## config.mk

```make
export PLATFORM = ihp-sg13g2
export DESIGN_NAME = vga_timing_gen
export DESIGN_NICKNAME = d
export VERILOG_FILES = /design/src/rtl/vga_timing_gen.sv
export SDC_FILE = /design/constraint.sdc
export NUM_CORES = 1
export LEC_CHECK = 0
export BUFFER_PORTS_ARGS = -buffer_cell sg13g2_buf_4
export CORE_MARGIN = 18
export CORE_UTILIZATION = 49
export CTS_CLUSTER_DIAMETER = 200
export DETAILED_ROUTE_END_ITERATION = 12
export PLACE_DENSITY = 0.68
export SYNTH_ARGS = -nofsm -noshare
export SYNTH_HDL_FRONTEND = slang
export SYNTH_SLANG_ARGS = --single-unit
```

## constraint.sdc

```tcl
create_clock -name clk -period 2.5 [get_ports clk]
set_input_delay 0.125 -clock clk [delete_from_list [all_inputs] [get_ports clk]]
set_output_delay 0.125 -clock clk [all_outputs]
set_load 0.005 [all_outputs]
```

## src/rtl/vga_timing_gen.sv

```systemverilog
// Runtime-programmable raster timing generator: shadow/active timing registers swapped at
// frame end, HS/VS/DE with polarity, pixel coordinates and strobes behind a PIPE_DLY delay line.
module vga_timing_gen #(
   parameter int CNT_W        = 12,
   parameter int PIPE_DLY     = 2,
   parameter int H_TOTAL_INIT = 799,
   parameter int H_SYNC_INIT  = 95,
   parameter int H_START_INIT = 143,
   parameter int H_END_INIT   = 783,
   parameter int V_TOTAL_INIT = 524,
   parameter int V_SYNC_INIT  = 1,
   parameter int V_START_INIT = 35,
   parameter int V_END_INIT   = 515
) (
   input  logic             clk,
   input  logic             reset_n,
   input  logic             en,
   input  logic             cfg_we,
   input  logic [3:0]       cfg_addr,
   input  logic [CNT_W-1:0] cfg_wdata,
   input  logic             cfg_commit,
   output logic             cfg_pending,
   output logic             hs,
   output logic             vs,
   output logic             de,
   output logic [CNT_W-1:0] px_x,
   output logic [CNT_W-1:0] px_y,
   output logic             frame_start,
   output logic             line_start
);

   localparam int NF     = 8;
   localparam int PW     = 5 + 2 * CNT_W;
   localparam int F_HTOT = 0;
   localparam int F_HSYN = 1;
   localparam int F_HSTA = 2;
   localparam int F_HEND = 3;
   localparam int F_VTOT = 4;
   localparam int F_VSYN = 5;
   localparam int F_VSTA = 6;
   localparam int F_VEND = 7;

   function automatic logic [CNT_W-1:0] init_val(input int idx);
      case (idx)
         F_HTOT:  return CNT_W'(H_TOTAL_INIT);
         F_HSYN:  return CNT_W'(H_SYNC_INIT);
         F_HSTA:  return CNT_W'(H_START_INIT);
         F_HEND:  return CNT_W'(H_END_INIT);
         F_VTOT:  return CNT_W'(V_TOTAL_INIT);
         F_VSYN:  return CNT_W'(V_SYNC_INIT);
         F_VSTA:  return CNT_W'(V_START_INIT);
         F_VEND:  return CNT_W'(V_END_INIT);
         default: return '0;
      endcase
   endfunction

   logic [CNT_W-1:0] act_q [NF];
   logic [CNT_W-1:0] act_d [NF];
   logic [CNT_W-1:0] shd_q [NF];
   logic [CNT_W-1:0] shd_d [NF];
   logic [1:0]       pol_q, pol_d, shpol_q, shpol_d;
   logic [CNT_W-1:0] h_cnt_q, h_cnt_d, v_cnt_q, v_cnt_d;
   logic             pend_q, pend_d;
   logic [PW-1:0]    pipe_q [PIPE_DLY+1];
   logic [PW-1:0]    pipe_d [PIPE_DLY+1];

   logic             h_wrap, v_wrap, frame_end, xfer;
   logic             h_act, v_act, de_raw, hs_raw, vs_raw, h_zero;
   logic [CNT_W-1:0] x_raw, y_raw;

   always_comb begin
      h_wrap    = (h_cnt_q >= act_q[F_HTOT]);
      v_wrap    = (v_cnt_q >= act_q[F_VTOT]);
      frame_end = en & h_wrap & v_wrap;
      xfer      = frame_end & (pend_q | cfg_commit);

      h_cnt_d = '0;
      v_cnt_d = '0;
      if (en) begin
         h_cnt_d = h_wrap ? '0 : h_cnt_q + 1'b1;
         v_cnt_d = v_cnt_q;
         if (h_wrap) begin
            v_cnt_d = v_wrap ? '0 : v_cnt_q + 1'b1;
         end
      end

      pend_d = xfer ? 1'b0 : (pend_q | cfg_commit);

      // Transfer uses the shadow as it was before this cycle's write.
      act_d = act_q;
      pol_d = pol_q;
      if (xfer) begin
         act_d = shd_q;
         pol_d = shpol_q;
      end

      shd_d   = shd_q;
      shpol_d = shpol_q;
      if (cfg_we) begin
         if (!cfg_addr[3]) begin
            shd_d[cfg_addr[2:0]] = cfg_wdata;
         end else if (cfg_addr == 4'd8) begin
            shpol_d = cfg_wdata[1:0];
         end
      end
   end

   always_comb begin
      h_act  = (h_cnt_q >= act_q[F_HSTA]) && (h_cnt_q < act_q[F_HEND]);
      v_act  = (v_cnt_q >= act_q[F_VSTA]) && (v_cnt_q < act_q[F_VEND]);
      de_raw = en & h_act & v_act;
      hs_raw = en & (h_cnt_q <= act_q[F_HSYN]);
      vs_raw = en & (v_cnt_q <= act_q[F_VSYN]);
      h_zero = (h_cnt_q == '0);
      x_raw  = de_raw ? h_cnt_q - act_q[F_HSTA] : '0;
      y_raw  = de_raw ? v_cnt_q - act_q[F_VSTA] : '0;
   end

   // With en low the stage input is the inactive level, so the pipe drains to it.
   assign pipe_d[0] = {hs_raw ^ pol_q[0], vs_raw ^ pol_q[1], de_raw,
                       en & h_zero & (v_cnt_q == '0), en & h_zero, x_raw, y_raw};

   genvar gi;
   generate
      for (gi = 1; gi <= PIPE_DLY; gi++) begin : g_pipe
         assign pipe_d[gi] = pipe_q[gi-1];
      end
   endgenerate

   always_ff @(posedge clk or negedge reset_n) begin
      if (!reset_n) begin
         for (int i = 0; i < NF; i++) begin
            act_q[i] <= init_val(i);
            shd_q[i] <= init_val(i);
         end
         pol_q   <= '0;
         shpol_q <= '0;
         h_cnt_q <= '0;
         v_cnt_q <= '0;
         pend_q  <= 1'b0;
         for (int i = 0; i <= PIPE_DLY; i++) begin
            pipe_q[i] <= '0;
         end
      end else begin
         act_q   <= act_d;
         shd_q   <= shd_d;
         pol_q   <= pol_d;
         shpol_q <= shpol_d;
         h_cnt_q <= h_cnt_d;
         v_cnt_q <= v_cnt_d;
         pend_q  <= pend_d;
         pipe_q  <= pipe_d;
      end
   end

   assign {hs, vs, de, frame_start, line_start, px_x, px_y} = pipe_q[PIPE_DLY];
   assign cfg_pending = pend_q;

endmodule

```

## After elaboration in Yosys (flattened, before gate mapping)

Index checks and enable logic that the tools add are counted.

- Flip-flop bits (word level): 308
- Output and inout bits: 30
- Input bits: 21
- Word-level logic and storage cells: 72

- Eq/ne operators: 2
- Add/subtract/negate cells: 4
- Multiplexer cells: 11
- Reductions and logical operators: 7
- Order comparisons: 10
- Bitwise gates (word level): 14

Operators with widths:

| cell | number |
|---|---|
| bitwise mux 96 bit | 1 |
| two-way mux 12 bit | 8 |
| greater-or-equal comparator 12 bit | 4 |
| demux 12 bit (select 3 bit) | 1 |
| adder 12 x 1 -> 12 bit, second input constant | 2 |
| less-or-equal comparator 12 bit | 2 |
| zero test 12 bit | 2 |
| < comparator 12 bit | 2 |
| subtractor 12 bit | 2 |
| bitwise AND 1 bit | 9 |
| == test 4 bit, second input constant | 1 |
| greater-or-equal comparator 4 bit, second input constant | 1 |
| < comparator 4 x 1 -> 1 bit, second input constant | 1 |
| NOT 3 -> 4 bit | 1 |
| logical AND 1 bit | 3 |
| AND reduction 3 bit | 1 |
| != test 2 x 1 -> 1 bit, second input constant | 1 |
| AND reduction 2 bit | 1 |
| XOR 1 bit | 2 |
| two-way mux 1 bit | 1 |
| NOT 1 bit | 1 |
| OR 1 bit | 1 |

## Longest topological paths before layout

Gate-level depths: netlist of the first run.

- Depth after elaboration: 6
- Mapped depth: 13
- Mapped depth without buffers: 9

## Worst setup path after synthesis of the first run

No wires, ideal clock.

- Path kind: flip-flop to flip-flop
- From: reg h_cnt_q[1]
- To: reg act_q[65] (netlist name)
- Path slack: 761 ps
- Clock period less this slack: 1,739 ps
- Library setup time: 122 ps
- Data arrival time: 1,617 ps
- Required time: 2,378 ps
- Stages on the path, launching flop included: 14
- Buffers on the path: 5
- Cell sequence: dfrbpq_1 buf_2 a22oi_1 and2_1 a221oi_1 a221oi_1 or2_1 buf_1 or3_1 nor2_1 buf_4 buf_8 buf_8 mux2_1

- Cells in the longest elaborated chain, start to end: 4

RTL lines:

| item | line | RTL |
|---|---|---|
| from (decl) | 62 | `logic [CNT_W-1:0] h_cnt_q, h_cnt_d, v_cnt_q, v_cnt_d;` |
| from (signal assigned) | 149 | `h_cnt_q <= h_cnt_d;` |
| greater-or-equal comparator 12 bit | 72 | `h_wrap = (h_cnt_q >= act_q[F_HTOT]);` |
| bitwise AND 1 bit (2 in a row) | 74 | `frame_end = en & h_wrap & v_wrap;` |
| bitwise AND 1 bit | 75 | `xfer = frame_end & (pend_q \| cfg_commit);` |
| to (signal, indexed assignment) | 133 | `act_q[i] <= init_val(i);` |
| to (signal assigned) | 145 | `act_q <= act_d;` |
| to (decl) | 57 | `logic [CNT_W-1:0] act_q [NF];` |

No other way between the ends.
A chain may end at the register's enable or synchronous reset.

==> summary.md, run 1 <==
| Metric | Value |
|---|---|
| Run status | finished, final reports clean |
| Skew-Pair Late Insertion Delay | 0.31 ns |
| CP Max Fanout | 8 |
| Final worst-path cycle share | 89.8% |
| Classification of the worst-slack hold path | in -> reg |
| Vertical die dimension | 261 microns |
| Crit-path max cell delay | 0.28 ns |
| Largest voltage drop on the vdd net | 6.94 mV |
| Overall via count from detail_route | 8488 |
| Clock skew after layout | 0.0107 ns |
| End of the worst register-to-register path | pipe_d[42] |
| Clk network pwr share | 34.1% |
| CTS root buffer | buf_8 |
| Synth area leaders | dfrbpq_1 61%, mux2_1 12%, o21ai_1 3.0%, xnor2_1 2.9%, nand2_1 2.5% |
| Most frequent standard cell in the layout excluding fill and tap cells | dfrbpq_1 |
| Post-synthesis cell type with the largest combined area | dfrbpq_1 |
| Predominant post-synthesis flop cell | dfrbpq_1 |
| Sequential share of power | 62.8% |
| CTS HTree Levels | 3 |
| Combinational power share | 3.1% |
| Critical R2R Launch | h_cnt_q[2] |
| Number of warnings reported in the yosys synthesis log | 1 |
| Cells on worst reg2reg path | 12 |
| Critical Path Most Common Cell | buf_1 |
| Setup violators final | 0 |
| Number of nets still failing antenna checks after routing | 0 |
| Setup repair after global routing missed its margin | no |
| Worst Setup End Kind | register |
| Final core utilization | 55.3% |
| Final total negative setup slack | 0 ns |
| Number of failing hold endpoints at the final stage | 0 |
| Largest net degree at the start of global routing | 9 |
| Cell Chain, Critical Path | buf_1 -> buf_1 -> nor2_1 -> nor3_1 -> a221oi_1 -> a22oi_1 -> o21ai_1 -> nand3_1 -> and4_1 -> and3_1 -> buf_1 -> and2_1 |
| Number of I/O pins | 51 |
| DRC errors left | 0 |
| First-pass GRT wire length | 62.6 mm |
| Design Power | 11.6 mW |
| Count of cell types in the netlist | 35 |
| Synth Area per Inst | 21.1 sq um |
| Hold Crit Endpoint | shd_q[67] |
| Total Die Area | 68200 sq um |
| Total Routed Length | 40.5 mm |
| Post-Place Cells | 1265 |
| Post-layout net count | 1337 |
| Tap cell instance count | 0 |
| Half-perimeter wire length after placement | 30.7 mm |
| Worst-case headroom to the max-slew limit | 76.8% |
| Pwr Density | 418 nW/um^2 |
| Routed wire length per instance | 30.7 microns |
| Cell at the slowest stage of the critical path | a221oi_1 |
| Max Slew Vio Count | 0 |
| Aggregate global routing overflow | 0 |
| Maximum buffer depth of the clock tree | 3 |
| Highest-count cells in the layout ignoring fill and taps | 308 x dfrbpq_1, 162 x mux2_1, 115 x buf_1, 84 x nand2_1, 81 x o21ai_1 |
| Layout area overhead | 11.6% |
| Internal power summed over all cells | 9.89 mW |
| DR iter-0 viols | 405 |
| Total number of placement rows | 59 |
| Number of antenna repair diodes | 0 |
| Worst R2R Setup Slack | 0.25 ns |
| Shortest clock period the worst path allows after layout | 2.25 ns |
| Net switching power figure | 1.68 mW |
| Post-layout instance count excluding filler cells | 1316 |
| Max Fclk | 445 MHz |
| Max-capacitance violation count | 0 |
| Horizontal die dimension | 261 microns |
| Synth Instances | 1175 |
| Antenna violations before repair | 0 |
| Max-fanout violation count | 0 |
| Start point of the worst min-delay path | cfg_wdata[7] |
| Synth Net Count | 1196 |
| Standard cell core area | 50100 sq um |
| Vias per Instance | 6.45 |
| WP data arrival | 2.44 ns |
| Worst hold margin | 0.0503 ns |
| Switching portion of total power | 14.5% |
| Clk slew on worst S/H paths | 0.03 ns |
| Via count of the first global-routing pass | 8723 |
| Cell count of the worst hold path | 2 |
| Global-route usage over all layers | 7.85% |
| Leakage power | 1600 nW |
| Number of buffers inserted by post-CTS setup repair | 0 |
| Setup crit start kind | register |
| Clock tree from TritonCTS | done |
| Pre-antenna DRT Iters | 4 |
| Port Buffer Count | 50 |
| Clock buffers created by TritonCTS | 48 |
| Share of cells above drive strength 1 | 9.19% |
| Clock sink count | 308 |
| Sequential area share after synthesis | 60.8% |
| Initial core utilization | 49.5% |
| Netlist area before placement | 24800 sq um |
| Data required time of the worst path | 2.69 ns |
| Final RePlAce weighted congestion | 0.493 |
| Post-synth top area share | 60.8% |
| Critical path type | reg -> reg |
| Count of state elements after synthesis | 308 |
| Worst Max-Slew Pin Slew | 0.583 ns |
worst max path at each step:
stage / end / slack (ns) / cells after the start / startpoint
floorplan: act_q[65] / 0.76 / 13 / h_cnt_q[1]
global placement: pipe_d[42] / 0.27 / 12 / h_cnt_q[2]
detailed placement: act_q[79] / 0.20 / 11 / v_cnt_q[7]
CTS: act_q[80] / 0.17 / 11 / v_cnt_q[7]
global route: pipe_d[42] / 0.06 / 12 / h_cnt_q[2]
finish: pipe_d[42] / 0.25 / 12 / h_cnt_q[2]
sequential cells by signal, summed over array words and instances (netlist names):
signal,cells
act_q,96
cfg_pending,1
de,1
frame_start,1
h_cnt_q,12
hs,1
line_start,1
pipe_d,58
pol_q,2
px_x,12
px_y,12
shd_q,96
shpol_q,2
v_cnt_q,12
vs,1
synth_stat cells, drive strengths merged, types with 15 or more instances:
master  instances
a21oi          34
a221oi         24
a22oi          19
and2           21
buf            88
dfrbpq        308
inv            48
mux2          162
nand2          84
nand2b         31
nand3          20
nor2           72
nor2b          22
nor3           21
nor4           15
o21ai          81
xnor2          50
xor2           29
worst max-delay path: cells and delay by family, from the launching register on:
kind	cells	cell delay (ns)
AOI/OAI and AO/OA	3	0.76
and+or+nand+nor	6	0.70
buffers and inverters	3	0.44
DFF	1	0.23
routing by layer:
layer	up-vias	part of all wire, %	routed length (microns)	GRT usage (%)
Metal1	4544	-	-	-
Metal2	3787	48	19500	17.7
Metal3	157	49	20000	13.9
Metal4	0	2.3	935	0.114
Metal5	-	0	0	0
power groups by stage:
stage	combinational (mW)	sequential, mW	clock, mW
2_1_floorplan	0.217	7.26	0
3_3_place_gp	0.354	7.32	0
3_5_place_dp	0.364	7.32	0
4_1_cts	0.367	7.27	3.98
5_1_grt	0.409	7.30	4.14
6_report	0.364	7.27	3.94
logic make-up after synthesis:
family	share of synthesized area, %
flops	60.8
compound gates	6.87
buf+inv	4.69
mux	11.8
simple gates	11.2
xor+xnor	4.62
stage by stage:
stage / worst slack [ns] / instance area, sq um
finish: 0.254 / 27700
global route: 0.0643 / 27700
CTS: 0.174 / 27700
detailed placement: 0.200 / 25600
global placement: 0.275 / 25600
floorplan: 0.761 / 24800
cell type report:
class / instances / area [sq um]
Sequential cell: 308 / 15100
Clock inverter: 1 / 10.9
Multi-Input combinational cell: 731 / 8570
Timing Repair Buffer: 179 / 1730
Clock buffer: 49 / 2030
Inverter: 48 / 265
Fill cell: 2539 / 22400
timing repair:
action                     4_1_cts  5_1_grt
hold buffers                     0        1
resized for setup                0        1
hold endpoints to repair         0        1
setup endpoints to repair        0        3
Power figures use the tool's default switching activity.
==> run 2: changes to the inputs <==
--- a/config.mk
+++ b/config.mk
@@ -5,11 +5,12 @@
 export SDC_FILE = /design/constraint.sdc
 export NUM_CORES = 1
 export LEC_CHECK = 0
-export BUFFER_PORTS_ARGS = -buffer_cell sg13g2_buf_4
+export BUFFER_PORTS_ARGS = -buffer_cell sg13g2_buf_2
 export CORE_MARGIN = 18
 export CORE_UTILIZATION = 49
 export CTS_CLUSTER_DIAMETER = 200
 export DETAILED_ROUTE_END_ITERATION = 12
+export GPL_ROUTABILITY_DRIVEN = 0
 export PLACE_DENSITY = 0.68
 export SYNTH_ARGS = -nofsm -noshare
 export SYNTH_HDL_FRONTEND = slang
==> summary.md, run 2 (synthesis results as in run 1) <==
| Metric | Value |
|---|---|
| Overall via count from detail_route | 8583 (+1.1%) |
| DRT Metal2 WL | 19.5 mm (-0.26%) |
| DR WL Metal3 | 20.3 mm (+1.5%) |
| Final worst-path cycle share | 86.4% (-3.4 points) |
| WP data arrival | 2.35 ns (-0.09 ns) |
| Metal4 routed wirelength | 1.19 mm (+27%) |
| Pwr Density | 424 nW/um^2 (+1.4%) |
| Highest-count cells in the layout ignoring fill and taps | 308 x dfrbpq_1, 162 x mux2_1, 114 x buf_1, 84 x nand2_1, 81 x o21ai_1 |
| Data required time of the worst path | 2.69 ns (about the same) |
| Worst Max-Slew Pin Slew | 0.477 ns (-0.105 ns) |
| Cell Chain, Critical Path | nor2_1 -> a221oi_1 -> a221oi_1 -> a21oi_1 -> o21ai_1 -> nand2_1 -> a21oi_1 -> nor2_1 -> buf_1 -> buf_1 -> mux2_1 |
| Setup repair after global routing missed its margin | no |
| Top routing layer used | Metal4 |
| Half-perimeter wire length after placement | 31.1 mm (+1.3%) |
| Global-route usage over all layers | 7.92% (+0.075 points) |
| Number of failing hold endpoints at the final stage | 0 (unchanged) |
| Number of gates resized after CTS | 0 (unchanged) |
| Total Die Area | 68200 sq um (unchanged) |
| Hold_buf cts | 0 (unchanged) |
| Kind of cell with the highest combined delay on the critical path | compound AO/OA/AOI/OAI gates |
| Setup violators final | 0 (unchanged) |
| Clk slew on worst S/H paths | 0.03 ns (about the same) |
| Crit path buf inv count | 2 (-1) |
| Largest net degree at the start of global routing | 9 (unchanged) |
| Maximum buffer depth of the clock tree | 3 (unchanged) |
| Largest voltage drop on the vdd net | 4.94 mV (-29%) |
| CTS HTree Levels | 3 (unchanged) |
| Classification of the worst-slack hold path | in -> reg |
| Max Fclk | 463 MHz (+3.9%) |
| Tap cell instance count | 0 (unchanged) |
| Fill cell total of the finished layout | 2554 (+0.59%) |
| Hold Crit Endpoint | shd_q[49] |
| Clock sink count | 308 (unchanged) |
| CTS root buffer | buf_8 |
| Total number of placement rows | 59 (unchanged) |
| Number of I/O pins | 51 (unchanged) |
| Design Power | 11.6 mW (unchanged) |
| Crit-path max cell delay | 0.28 ns (about the same) |
| Routed wire length per instance | 31.3 microns (+1.9%) |
| Vias per Instance | 6.57 (+1.8%) |
| Max-capacitance violation count | 0 (unchanged) |
| DR iter-0 viols | 443 (+9.4%) |
| Via count of the first global-routing pass | 8988 (+3.0%) |
| Leakage power | 1610 nW (+0.77%) |
| Critical R2R Launch | v_cnt_q[3] |
| Critical path type | reg -> reg |
| Worst-case headroom to the max-slew limit | 81.0% (+4.2 points) |
| Run status | finished, final reports clean |
| Skew-Pair Late Insertion Delay | 0.31 ns (about the same) |
| Total Routed Length | 41.0 mm (+1.2%) |
| Max-fanout violation count | 0 (unchanged) |
| Worst R2R Setup Slack | 0.34 ns (+0.08 ns) |
| Setup crit start kind | register |
| Most frequent standard cell in the layout excluding fill and tap cells | dfrbpq_1 |
| Final core utilization | 54.5% (-0.76 points) |
| Port Buffer Count | 50 (unchanged) |
| Cell count of the worst hold path | 2 (unchanged) |
| Worst Setup End Kind | register |
| Shortest clock period the worst path allows after layout | 2.16 ns (-0.0848 ns) |
| Combinational power share | 3.1% (about the same) |
| Standard cell core area | 50100 sq um (unchanged) |
| Clock tree from TritonCTS | done |
| Final total negative setup slack | 0 ns (unchanged) |
| Post-layout net count | 1328 (-0.67%) |
| Number of nets still failing antenna checks after routing | 0 (unchanged) |
| Aggregate global routing overflow | 0 (unchanged) |
| Layout area overhead | 10.0% |
| Number of buffers inserted by post-CTS setup repair | 0 (unchanged) |
| First-pass GRT wire length | 63.4 mm (+1.2%) |
| DRC errors left | 0 (unchanged) |
| CP Max Fanout | 8 (unchanged) |
| Number of antenna repair diodes | 0 (unchanged) |
| Max Slew Vio Count | 0 (unchanged) |
| Start point of the worst min-delay path | cfg_wdata[1] |
| Switching portion of total power | 14.6% (+0.088 points) |
| Antenna violations before repair | 0 (unchanged) |
| Horizontal die dimension | 261 microns (unchanged) |
| Sequential share of power | 62.8% (about the same) |
| End of the worst register-to-register path | act_q[65] |
| Internal power summed over all cells | 9.88 mW (-0.10%) |
| Vertical die dimension | 261 microns (unchanged) |
| Net switching power figure | 1.69 mW (+0.61%) |
| Share of cells above drive strength 1 | 8.65% (-0.55 points) |
| Clk network pwr share | 34.1% (about the same) |
| Clock skew after layout | 0.0101 ns (-0.000535 ns) |
| Cell at the slowest stage of the critical path | dfrbpq_1 |
| Cells on worst reg2reg path | 11 (-1) |
| Initial core utilization | 49.5% (unchanged) |
| Clock buffers created by TritonCTS | 48 (unchanged) |
| Pre-antenna DRT Iters | 4 (unchanged) |
run 2: worst max-delay path by stage:
stage / from / end / cells past startpoint
floorplan: h_cnt_q[1] / act_q[65] / 13
global placement: v_cnt_q[0] / pipe_d[52] / 9
detailed placement: v_cnt_q[0] / pipe_d[52] / 9
CTS: v_cnt_q[2] / act_q[65] / 11
global route: v_cnt_q[3] / act_q[65] / 11
finish: v_cnt_q[3] / act_q[65] / 11
run 2: through the flow:
step / hold WS (ns) / instances / area (sq um) / worst slack (ns)
after detailed placement: 0.184 / 1257 / 25300 / 0.367
after global routing: 0.0117 / 1307 / 27300 / 0.115
after global placement: 0.184 / 1257 / 25300 / 0.441
final: 0.0412 / 1307 / 27300 / 0.339
after floorplan: 0.184 / 1175 / 24800 / 0.761
after CTS: 0.0233 / 1307 / 27300 / 0.335
run 2: final cells by class:
class,count,area [sq um],share of cell area [%]
Inverter,48,265,0.970
Sequential cell,308,15100,55.2
Timing Repair Buffer,170,1360,4.96
Multi-Input combinational cell,731,8570,31.4
Clock inverter,1,10.9,0.0399
Clock buffer,49,2030,7.42
run 2: routing by layer:
metal | up-vias | track usage [%]
Metal1 | 4531 | -
Metal2 | 3860 | 17.7
Metal3 | 192 | 14.0
Metal4 | 0 | 0.362
Metal5 | - | 0
run 2: power groups by stage:
stage                     clock network (mW)  registers [mW]  logic [mW]
final                                   3.95            7.27       0.358
after global routing                    4.16            7.29       0.405
after CTS                               3.98            7.27       0.361
after detailed placement                   0            7.32       0.356
after global placement                     0            7.32       0.345
after floorplan                            0            7.26       0.217
==> run 3: changes to the inputs <==
--- a/config.mk
+++ b/config.mk
@@ -5,6 +5,7 @@
 export SDC_FILE = /design/constraint.sdc
 export NUM_CORES = 1
 export LEC_CHECK = 0
+export ABC_AREA = 1
 export BUFFER_PORTS_ARGS = -buffer_cell sg13g2_buf_2
 export CORE_MARGIN = 18
 export CORE_UTILIZATION = 49
==> summary.md, run 3 <==
| Metric | Value |
|---|---|
| Max Slew Vio Count | 0 (unchanged) |
| Standard cell core area | 48900 sq um (-2.3%) |
| Run status | finished, final reports clean |
| Post-layout net count | 1619 (+22%) |
| Classification of the worst-slack hold path | in -> reg |
| Max Fclk | 488 MHz (+5.5%) |
| Final total negative setup slack | 0 ns (unchanged) |
| Via count of the first global-routing pass | 9888 (+10%) |
| Synth Net Count | 1450 (+21%) |
| Largest voltage drop on the vdd net | 13.4 mV (+170%) |
| Pre-CTS setup slack | 0.486 ns (+0.119 ns) |
| Tap cell instance count | 0 (unchanged) |
| Global-route usage over all layers | 7.73% (-0.19 points) |
| Netlist area before placement | 24500 sq um (-1.2%) |
| Post-layout instance count excluding filler cells | 1598 (+22%) |
| Most common library cells after synthesis | 308 x dfrbpq_1, 277 x nand2_1, 181 x o21ai_1, 167 x inv_1, 150 x nor2_1 |
| Number of I/O pins | 51 (unchanged) |
| DRT Metal2 WL | 20.0 mm (+2.4%) |
| Number of failing hold endpoints at the final stage | 0 (unchanged) |
| Worst Setup Slack, final | 0.452 ns (+0.113 ns) |
| Clock sink count | 308 (unchanged) |
| Setup violators final | 0 (unchanged) |
| Total Routed Length | 39.6 mm (-3.2%) |
| Number of warnings reported in the yosys synthesis log | 1 (unchanged) |
| Sequential area share after synthesis | 61.5% (+0.71 points) |
| Highest-count cells in the layout ignoring fill and taps | 308 x dfrbpq_1, 277 x nand2_1, 181 x o21ai_1, 167 x inv_1, 150 x nor2_1 |
| Final worst-path cycle share | 81.9% (-4.5 points) |
| Post-synthesis cell type with the largest combined area | dfrbpq_1 |
| Share of cells above drive strength 1 | 9.07% (+0.43 points) |
| Number of buffers inserted by post-CTS setup repair | 0 (unchanged) |
| Critical path type | reg -> reg |
| Shortest clock period the worst path allows after layout | 2.05 ns (-0.113 ns) |
| Pwr Density | 426 nW/um^2 (+0.63%) |
| Vias per Instance | 6.03 (-8.2%) |
| Max-fanout violation count | 0 (unchanged) |
| Synth Instances | 1429 (+22%) |
| Data required time of the worst path | 2.68 ns (about the same) |
| Port Buffer Count | 50 (unchanged) |
| Total number of placement rows | 58 (-1.7%) |
| Overall via count from detail_route | 9637 (+12%) |
| Half-perimeter wire length after placement | 30.8 mm (-0.79%) |
| Setup repair after global routing missed its margin | no |
| Vertical die dimension | 260 microns (-0.50%) |
| CTS HTree Levels | 3 (unchanged) |
| Worst Max-Slew Pin Slew | 0.506 ns (+0.0286 ns) |
| Count of cell types in the netlist | 30 (-14%) |
| Skew-Pair Late Insertion Delay | 0.31 ns (about the same) |
| Number of antenna repair diodes | 0 (unchanged) |
| Horizontal die dimension | 260 microns (-0.50%) |
| Count of state elements after synthesis | 308 (unchanged) |
| Worst hold margin | 0.0567 ns (+0.0155 ns) |
| Worst Setup End Kind | register |
| CTS root buffer | buf_8 |
| Routed wire length per instance | 24.8 microns (-21%) |
| Metal4 routed wirelength | 671 microns (-43%) |
| Post-Place Cells | 1542 (+23%) |
| Aggregate global routing overflow | 0 (unchanged) |
| Post-synth top area share | 61.5% (+0.71 points) |
| Most frequent standard cell in the layout excluding fill and tap cells | dfrbpq_1 |
| Predominant post-synthesis flop cell | dfrbpq_1 |
| Synth area leaders | dfrbpq_1 61%, nand2_1 8.2%, o21ai_1 6.7%, nor2_1 4.4%, inv_1 3.7% |
| Initial core utilization | 50.1% (+0.59 points) |
| Worst-case headroom to the max-slew limit | 79.8% (-1.1 points) |
| Layout area overhead | 10.8% |
| First-pass GRT wire length | 62.8 mm (-0.91%) |
| Setup crit start kind | register |
| CP Max Fanout | 8 (unchanged) |
| DR WL Metal3 | 19.0 mm (-6.3%) |
| Worst R2R Setup Slack | 0.45 ns (+0.11 ns) |
| Leakage power | 1510 nW (-6.0%) |
| Placed inst area | 25100 sq um (-0.88%) |
| Post-layout instance area | 27200 sq um (-0.46%) |
| Most frequent cell after synthesis | dfrbpq_1 |
| Maximum buffer depth of the clock tree | 3 (unchanged) |
| Clock buffers created by TritonCTS | 48 (unchanged) |
| Max-capacitance violation count | 0 (unchanged) |
| Clock tree from TritonCTS | done |
| DR iter-0 viols | 445 (+0.45%) |
| Clk slew on worst S/H paths | 0.03 ns (about the same) |
| Largest net degree at the start of global routing | 9 (unchanged) |
| Pre-antenna DRT Iters | 4 (unchanged) |
| Total Die Area | 67500 sq um (-1.0%) |
| Antenna violations before repair | 0 (unchanged) |
| Clock skew after layout | 0.00948 ns (-0.000641 ns) |
| DRC errors left | 0 (unchanged) |
| Number of nets still failing antenna checks after routing | 0 (unchanged) |
| WP data arrival | 2.23 ns (-0.12 ns) |
| Synth Area per Inst | 17.2 sq um (-19%) |
## run 3: cell families after synthesis
family	synth area share [%]
compound gates	11.3
flops	61.5
buf+inv	7.46
simple gates	18.3
xor+xnor	1.42
## run 3: per-stage QoR
| step | utilization, % | power, mW |
|---|---|---|
| after floorplan | - | 7.47 |
| after global placement | 51.2 | 7.68 |
| after detailed placement | 51.2 | 7.70 |
| after CTS | 55.5 | 11.6 |
| after global routing | 55.6 | 11.9 |
| final | 55.6 | 11.6 |
## run 3: power breakdown
part | switching, mW | internal [mW]
combinational | 0.315 | 0.171
sequential | 0.165 | 7.01
clock | 1.35 | 2.58
## run 3: path summary, 6_finish.rpt
path | startpoint | to | cells after the start
worst max-delay path | h_cnt_q[0] | act_q[3] | 19
worst min-delay path | cfg_commit | cfg_pending | 3
worst max register to register | h_cnt_q[0] | act_q[3] | 19
worst min register to register | pipe_d[54] | pipe_d[25] | 0
max in group asynchronous | reset_n | px_x[6] | 5
min in group asynchronous | reset_n | shd_q[20] | 1
## run 3: timing repair
action                    in CTS  in global routing
hold endpoints to repair       7                  1
hold buffers                   5                  1
resized for setup              0                  0
## run 3: cell type report
type | instances | area [sq um]
fill | 2641 | 21700
multi-input combinational | 886 | 7620
clock inverter | 1 | 10.9
clock buffer | 49 | 2030
sequential | 308 | 15100
timing repair buffer | 185 | 1520
inverter | 169 | 924
## run 3: worst max-delay path: stages (launching register included)
cell      delay, ns
dfrbpq_1       0.24
buf_1          0.14
inv_1          0.06
nand3_1        0.05
o21ai_1        0.05
o21ai_1        0.05
a21oi_1        0.07
nor2_1         0.06
o21ai_1        0.06
nand2_1        0.05
nand2_1        0.05
nand2b_1       0.05
nand2_1        0.08
a21oi_1        0.12
nand2_1        0.20
buf_4          0.15
buf_1          0.14
buf_1          0.16
nor2_1         0.08
a21oi_1        0.04
## run 3: metal layers
layer | track usage (%) | share of wire, % | vias up
Metal5 | 0 | 0 | -
Metal1 | - | - | 5177
Metal3 | 13.5 | 48 | 146
Metal2 | 17.8 | 50 | 4314
Metal4 | 0 | 1.7 | 0
